### src/rtl/gate_ctrl_pkg.sv
// Shared types and constants for the gate controller.
package gate_ctrl_pkg;

  localparam int COUNT_W  = 4;
  localparam int HOLD_CYC = 2;
  localparam int DENY_GAP = 4;

  typedef enum logic [1:0] {
    IDLE  = 2'd0,
    ENTRY = 2'd1,
    EXIT  = 2'd2,
    HOLD  = 2'd3
  } gate_state_t;

endpackage

### src/rtl/gate_timer.sv
// Loadable down-counter with clear; expired is high once the count reaches zero.
module gate_timer #(
  parameter int W = 8
) (
  input  logic         clk,
  input  logic         reset,
  input  logic         clear,
  input  logic         load,
  input  logic [W-1:0] load_val,
  output logic         expired
);

  logic [W-1:0] cnt;

  always_ff @(posedge clk) begin
    if (reset || clear) begin
      cnt <= '0;
    end else if (load) begin
      cnt <= load_val;
    end else if (cnt != '0) begin
      cnt <= cnt - 1'b1;
    end
  end

  assign expired = (cnt == '0);

endmodule

### src/rtl/gate_ctrl.sv
// Entry/exit gate sequencer with round-robin arbitration, capacity deny and optional
// open-gate timeout (enabled by defining GATE_CTRL_TIMEOUT_EN).
module gate_ctrl
  import gate_ctrl_pkg::*;
#(
  parameter int CAPACITY    = 12,
  parameter int TIMEOUT_CYC = 200
) (
  input  logic               clk,
  input  logic               reset,
  input  logic               req_in,
  input  logic               req_out,
  input  logic [COUNT_W-1:0] count,
  output logic               gate_in_open,
  output logic               gate_out_open,
  output logic               full,
  output logic               deny,
  output logic               timeout_err,
  output logic [1:0]         state_dbg
);

  localparam int HOLD_W = (HOLD_CYC > 1) ? $clog2(HOLD_CYC) : 1;
  localparam int GAP_W  = (DENY_GAP > 1) ? $clog2(DENY_GAP) : 1;
  localparam logic [HOLD_W-1:0]  HOLD_LAST = HOLD_W'(HOLD_CYC - 1);
  localparam logic [GAP_W-1:0]   GAP_LOAD  = GAP_W'(DENY_GAP - 1);
  localparam logic [COUNT_W-1:0] CAP       = COUNT_W'(CAPACITY);

  gate_state_t        state, state_nxt;
  logic [COUNT_W-1:0] snap, snap_nxt;
  logic [COUNT_W-1:0] snap_inc, snap_dec;
  logic [HOLD_W-1:0]  hold_cnt, hold_nxt;
  logic [GAP_W-1:0]   gap, gap_nxt;
  logic               rr_exit_next, rr_nxt;
  logic               deny_nxt;

`ifdef GATE_CTRL_TIMEOUT_EN
  localparam int TMR_W = $clog2(TIMEOUT_CYC + 1);
  localparam logic [TMR_W-1:0] TMR_LOAD = TMR_W'(TIMEOUT_CYC - 1);

  logic timer_load, timer_exp, tmo_nxt;

  gate_timer #(.W(TMR_W)) u_timer (
    .clk      (clk),
    .reset    (reset),
    .clear    (state == HOLD),
    .load     (timer_load),
    .load_val (TMR_LOAD),
    .expired  (timer_exp)
  );
`endif

  assign snap_inc = snap + 1'b1;
  assign snap_dec = snap - 1'b1;

  always_comb begin
    state_nxt = state;
    snap_nxt  = snap;
    hold_nxt  = hold_cnt;
    gap_nxt   = gap;
    rr_nxt    = rr_exit_next;
    deny_nxt  = 1'b0;
`ifdef GATE_CTRL_TIMEOUT_EN
    timer_load = 1'b0;
    tmo_nxt    = 1'b0;
`endif
    case (state)
      IDLE: begin
        snap_nxt = count;
        if (!req_in) begin
          gap_nxt = '0;
        end else if (gap != '0) begin
          gap_nxt = gap - 1'b1;
        end
        // Exit wins when alone or when it is exit's turn; a refused entry still counts as served.
        if (req_out && (!req_in || rr_exit_next)) begin
          state_nxt = EXIT;
          rr_nxt    = 1'b0;
          gap_nxt   = '0;
`ifdef GATE_CTRL_TIMEOUT_EN
          timer_load = 1'b1;
`endif
        end else if (req_in) begin
          rr_nxt = 1'b1;
          if (!full) begin
            state_nxt = ENTRY;
            gap_nxt   = '0;
`ifdef GATE_CTRL_TIMEOUT_EN
            timer_load = 1'b1;
`endif
          end else if (gap == '0) begin
            deny_nxt = 1'b1;
            gap_nxt  = GAP_LOAD;
          end
        end
      end
      ENTRY: begin
        if (count == snap_inc) begin
          state_nxt = HOLD;
          hold_nxt  = '0;
        end
`ifdef GATE_CTRL_TIMEOUT_EN
        else if (timer_exp) begin
          state_nxt = HOLD;
          hold_nxt  = '0;
          tmo_nxt   = 1'b1;
        end
`endif
      end
      EXIT: begin
        if (count == snap_dec) begin
          state_nxt = HOLD;
          hold_nxt  = '0;
        end
`ifdef GATE_CTRL_TIMEOUT_EN
        else if (timer_exp) begin
          state_nxt = HOLD;
          hold_nxt  = '0;
          tmo_nxt   = 1'b1;
        end
`endif
      end
      HOLD: begin
        if (hold_cnt == HOLD_LAST) begin
          state_nxt = IDLE;
          hold_nxt  = '0;
        end else begin
          hold_nxt = hold_cnt + 1'b1;
        end
      end
      default: state_nxt = IDLE;
    endcase
  end

  always_ff @(posedge clk) begin
    if (reset) begin
      state         <= IDLE;
      snap          <= '0;
      hold_cnt      <= '0;
      gap           <= '0;
      rr_exit_next  <= 1'b1;
      gate_in_open  <= 1'b0;
      gate_out_open <= 1'b0;
      full          <= 1'b0;
      deny          <= 1'b0;
    end else begin
      state         <= state_nxt;
      snap          <= snap_nxt;
      hold_cnt      <= hold_nxt;
      gap           <= gap_nxt;
      rr_exit_next  <= rr_nxt;
      gate_in_open  <= (state_nxt == ENTRY);
      gate_out_open <= (state_nxt == EXIT);
      full          <= (count >= CAP);
      deny          <= deny_nxt;
    end
  end

`ifdef GATE_CTRL_TIMEOUT_EN
  always_ff @(posedge clk) begin
    if (reset) begin
      timeout_err <= 1'b0;
    end else begin
      timeout_err <= tmo_nxt;
    end
  end
`else
  assign timeout_err = 1'b0;
`endif

  assign state_dbg = state;

endmodule

### config.mk
export PLATFORM = asap7
export DESIGN_NAME = gate_ctrl
export DESIGN_NICKNAME = d
export VERILOG_FILES = /design/src/rtl/gate_ctrl_pkg.sv /design/src/rtl/gate_timer.sv /design/src/rtl/gate_ctrl.sv
export SDC_FILE = /design/constraint.sdc
export NUM_CORES = 1
export LEC_CHECK = 0
export CAP_MARGIN = 20
export CORE_UTILIZATION = 50
export CORNER = WC
export CTS_CLUSTER_DIAMETER = 10
export DETAILED_ROUTE_END_ITERATION = 16
export DONT_BUFFER_PORTS = 1
export GPL_TIMING_DRIVEN = 0
export PLACE_DENSITY_LB_ADDON = 0.1
export SYNTH_ARGS = -nofsm -noshare
export SYNTH_HDL_FRONTEND = slang
export SYNTH_SLANG_ARGS = --single-unit
### constraint.sdc
# times in ps, capacitances in fF
create_clock -name clk -period 750 [get_ports clk]
set_clock_uncertainty 20 [all_clocks]
set_input_delay 187.5 -clock clk [delete_from_list [all_inputs] [get_ports clk]]
set_output_delay 187.5 -clock clk [all_outputs]
set_load 10 [all_outputs]
# == After elaboration in Yosys (flattened, before gate mapping) ==
# Index checks and enable logic that the tools add are counted.
# totals
out_inout_bits,7
reg_bits,14
input_bits,8
word_cells,57
# op_classes
add_sub_neg,4
muxes,20
eq_ne,9
n_reduce_logical,11
bitwise,3
order_cmp,1
# op_table
cell,n
2-to-1 mux 2 bit,12
equality test 4 bit,2
one-hot mux 2 bit (4 select lines),1
"equality test 2 bit, second input constant",3
2-to-1 mux 1 bit,6
OR reduction 5 bit,1
"adder 4 x 1 -> 4 bit, second input constant",1
"equality test 2 x 1 -> 1 bit, second input constant",2
"greater-or-equal comparator 4 bit, second input constant",1
logical NOT 2 bit,2
"inequality test 2 bit, second input constant",2
nonzero test 2 bit,2
"subtractor 4 x 1 -> 4 bit, second input constant",1
inverter 1 bit,3
one-hot mux 1 bit (3 select lines),1
AND reduction 3 bit,1
nonzero test 3 bit,1
AND reduction 2 bit,1
"subtractor 2 x 1 -> 2 bit, second input constant",1
"adder 1 bit, second input constant",1
logical AND 1 bit,1
logical NOT 1 bit,1
logical OR 1 bit,1

# == Logic depth before layout (Yosys ltp) ==
# logic_depth
word_depth,7
depth_mapped,6
ltp_nobuf,5

# == Least setup slack after synthesis ==
# OpenSTA, ideal clock, no wires.
# synth_path
kind,input-to-reg
startpoint,in count[3]
endpoint,reg gate_out_open
setup_time_ps,29.4
t_required_ps,700.6
cell_stages,5
slack_ps,276.1
t_arrival_ps,424.4
cell_sequence,XOR2x2 -> OR5x1 -> AO32x1 -> OAI21x1 -> AND3x2
# synth_via
elab_chain_len,4
# synth_rtl
element,line_no,rtl
"start, declared",gate_ctrl.sv:13,"input logic [COUNT_W-1:0] count,"
"equality test 4 bit, on equally long branches","gate_ctrl.sv:110, gate_ctrl.sv:97",
"2-to-1 mux 2 bit, on equally long branches","gate_ctrl.sv:110, gate_ctrl.sv:97",
one-hot mux 2 bit (4 select lines) *,gate_ctrl.sv:66,case (state)
equality test 2 bit *,gate_ctrl.sv:152,gate_out_open <= (state_nxt == EXIT);
"end signal, assigned",gate_ctrl.sv:152,
"end, declared",gate_ctrl.sv:15,"output logic gate_out_open,"
# Mark *: on every way between the ends. The rest lies on a longest branch, timed or not.
# A chain may end at the register's enable or synchronous reset.

# == Worst setup path in the final report ==
# layout_path
startpoint,reg state[0] (netlist: state_dbg[0])
endpoint,out state_dbg[0]
# layout_lines
element,line_no,rtl
"start, declared",gate_ctrl.sv:28,"gate_state_t state, state_nxt;"
"start signal, assigned",gate_ctrl.sv:146,state <= state_nxt;
"end, declared",gate_ctrl.sv:19,output logic [1:0] state_dbg
# No word-level cell between the ends.

==> flow_summary.toml <==
[timing]
setup_tns_ps = 0
grt_setup_unrepaired = "no"
fin_crit_sh = 0.6518
final.min_clock_period_ps = 488.8
clock.fmax_mhz = 2046
fin_hold_ws_ps = 68.87
worst_pin_slew_ps = 190.8
drv_slew = 0
hold_viol = 0
setup_viol = 0
slew_headroom = 0.4038

[clock_tree]
ctsResizeCount = 0
cts_max_level = 1
clk_latency_ps = 63
clock_path_buffers = 2
cts_tree = "built"
cts_root_buf = "BUFx2"
postCtsHoldBufs = 0
clk_pin_slew_ps = 42
cts_buffers = 3
postCtsSetupBuffers = 0
clock_sinks = 14

[power]
clkPwrFrac = 0.215
p_leak_nw = 151.5
pwr-share-comb = 0.373
peakVddDrop_uv = 1281
p_sw_uw = 17.83
power_density_nw_per_um2 = 3612
intPower_uw = 33.26
p_sw_frac = 0.3479
power_frac_seq = 0.412

[logic_synthesis]
synthXorXnorAreaFrac = 0.07859
synth-compound-area-share = 0.1913
syn_inst = 102
yosysSeqAreaShare = 0.3189
synth_fp_nets = 110
ys_ff_latch = 14
synth_comb_area_leader = "simple AND/OR/NAND/NOR gates"
synth_area_um2 = 12.80
synth_warnings = 1
synth_cell_types = 31
avgSynthCellArea_um2 = 0.1255
synthAdderAreaFrac = 0
synth_simple_gate_area_frac = 0.2745

[drt]
routed_wl_um = 205
vias = 857
first_pass_iters = 4
vias_per_cell = 6.035
drtIter0Drc = 32
drc = 0
detail-route-antenna-nets = 0
wire_per_inst_um = 1.444

[worst_setup_path]
critPathLaunch = "state_dbg[0]$_SDFF_PP0_"
cp_data_required_time_ps = 543
end_kind = "output pin"
path_class = "flip-flop to output pin"
r2r-end = "gate_out_open$_SDFF_PP0_"
reg2reg_depth = 6
rrSetupSlack_ps = 329
rr_startpoint = "state_dbg[1]$_SDFF_PP0_"
arrival_ps = 281
worstPathMaxFanout = 7
cp-start-kind = "flip-flop"

[global_route]
grt_use_total = 0.05555
overflow = 0
grt_max_degree = 11
grt_pass1_wl_um = 355
grt_pass1_vias = 834

[worst_hold_path]
holdPathStages = 1
hp-start = "gap[0]$_SDFFE_PP0P_"
hp-class = "flip-flop to flip-flop"
hold_path_end = "deny$_SDFF_PP0_"

[flow_run]
maxCapViolations = 0

[placement]
globalplace.congestion = 0.4941
hpwlAfterDp_um = 154.7
portBuffers = 0

[floorplan]
die_area_um2 = 49.83
core_area_um2 = 24.41
boundaryPins = 15
die_x_um = 7.059
rows = 18
die_h_um = 7.059
start_util = 0.5245

[cells_and_area]
syn_to_final_growth_pct = 10.82
drive_gt1_frac = 0.3019
fin_nets = 115
diodes = 0
fillCellCount = 140

[run_status]
status = "complete, no violations"
[cell families (layout without fill, tap and decap cells)]
logic type,Yosys count,in the layout
buffers and inverters,25,29
flip-flops,14,14
AND/OR/NAND/NOR,34,34
AO/OA/AOI/OAI,22,22
other,1,1
XOR/XNOR,6,6
[registers in the layout (all words and copies together), names as in the netlist]
signal,flops
hold_cnt,1
gate_out_open,1
rr_exit_next,1
gate_in_open,1
state_dbg,2
deny,1
snap,4
gap,2
full,1
[layout make-up]
class | count | area [um^2] | area share
Clock buffer | 4 | 0.3353 | 0.02364
Sequential cell | 14 | 4.082 | 0.2878
Multi-Input combinational cell | 62 | 6.969 | 0.4913
Inverter | 14 | 0.6269 | 0.04419
Tie cell | 1 | 0.04374 | 0.003083
Tap cell | 36 | 1.050 | 0.07400
Buffer | 11 | 1.079 | 0.07605
[worst max-delay path: stages (launching register included)]
cell      delay (ps)
DFFHQNx1          85
BUFx4f            41
INVx1             91
[synth_stat cells]
cell | number | area, um^2
OR3x1 | 3 | 0.2624
OAI21x1 | 3 | 0.3499
TIELOx1 | 1 | 0.04374
AO22x1 | 1 | 0.1312
OA21x2 | 5 | 0.5103
AND4x1 | 4 | 0.4082
OA33x2 | 1 | 0.1458
AND5x1 | 2 | 0.2333
OR5x1 | 1 | 0.1166
AO21x1 | 5 | 0.4374
INVx2 | 1 | 0.05832
XNOR2x1 | 2 | 0.3499
AO32x1 | 1 | 0.1166
AND3x2 | 1 | 0.1021
INVx1 | 13 | 0.5686
BUFx3 | 1 | 0.08748
NOR3x1 | 3 | 0.4811
OA211x2 | 5 | 0.5832
XOR2x2 | 3 | 0.4811
NOR2x1 | 3 | 0.2624
BUFx6f | 3 | 0.4374
NAND3x1 | 2 | 0.3208
AOI211x1 | 1 | 0.1750
XOR2x1 | 1 | 0.1750
AND3x1 | 5 | 0.4374
DFFHQNx1 | 14 | 4.082
AND2x2 | 1 | 0.08748
BUFx4f | 1 | 0.1166
BUFx2 | 6 | 0.4374
OR4x1 | 1 | 0.1021
NAND2x1 | 8 | 0.6998
[placed cells by master (no fill, tap or decap), types with 2 or more instances in the layout]
master,n
BUFx6f,3
BUFx2,9
AND3x1,5
NOR3x1,3
BUFx4f,2
DFFHQNx1,14
AND5x1,2
OAI21x1,3
INVx1,13
NOR2x1,3
AO21x1,5
OA211x2,5
AND4x1,4
XNOR2x1,2
NAND3x1,2
OR3x1,3
NAND2x1,8
XOR2x2,3
OA21x2,5
[power groups by stage]
stage                     sequential [mW]  clock (mW)  combinational, mW
after global placement             0.0218           0             0.0189
after CTS                          0.0211      0.0111             0.0192
after detailed placement           0.0218           0             0.0191
after global routing               0.0212      0.0116             0.0200
after floorplan                    0.0217           0             0.0178
final                              0.0211      0.0110             0.0191
[per-stage QoR]
| step | area (um^2) | worst slack [ps] | util | instances | power (mW) |
|---|---|---|---|---|---|
| 6_report | 14.19 | 261.2 | 0.5812 | 142 | 0.05124 |
| 5_1_grt | 14.19 | 246.5 | 0.5812 | 142 | 0.05287 |
| 4_1_cts | 14.19 | 258.8 | 0.5812 | 142 | 0.05141 |
| 3_5_place_dp | 13.85 | 261.8 | 0.5675 | 138 | 0.04093 |
| 3_3_place_gp | 13.85 | 264.1 | 0.5675 | 138 | 0.04076 |
| 2_1_floorplan | 12.80 | 276.1 | - | 102 | 0.03956 |
[per-layer routing]
metal,up-vias,wire [um],global-route usage,share of wire
M6,0,0,0,0
M1,348,-,-,-
M5,0,12,0.02645,0.059
M7,-,0,0,0
M4,16,19,0.02337,0.093
M3,49,97,0.1033,0.47
M2,444,75,0.1208,0.37
[worst max path at each step]
| stage | endpoint | slack [ps] | cells past startpoint |
|---|---|---|---|
| after global placement | gate_out_open$_SDFF_PP0_ | 264 | 5 |
| final | state_dbg[0] | 261 | 2 |
| after CTS | state_dbg[0] | 259 | 2 |
| after global routing | state_dbg[0] | 247 | 2 |
| after floorplan | gate_out_open$_SDFF_PP0_ | 276 | 5 |
| after detailed placement | gate_out_open$_SDFF_PP0_ | 262 | 5 |
Note: power is estimated with default switching activity, not from simulation.
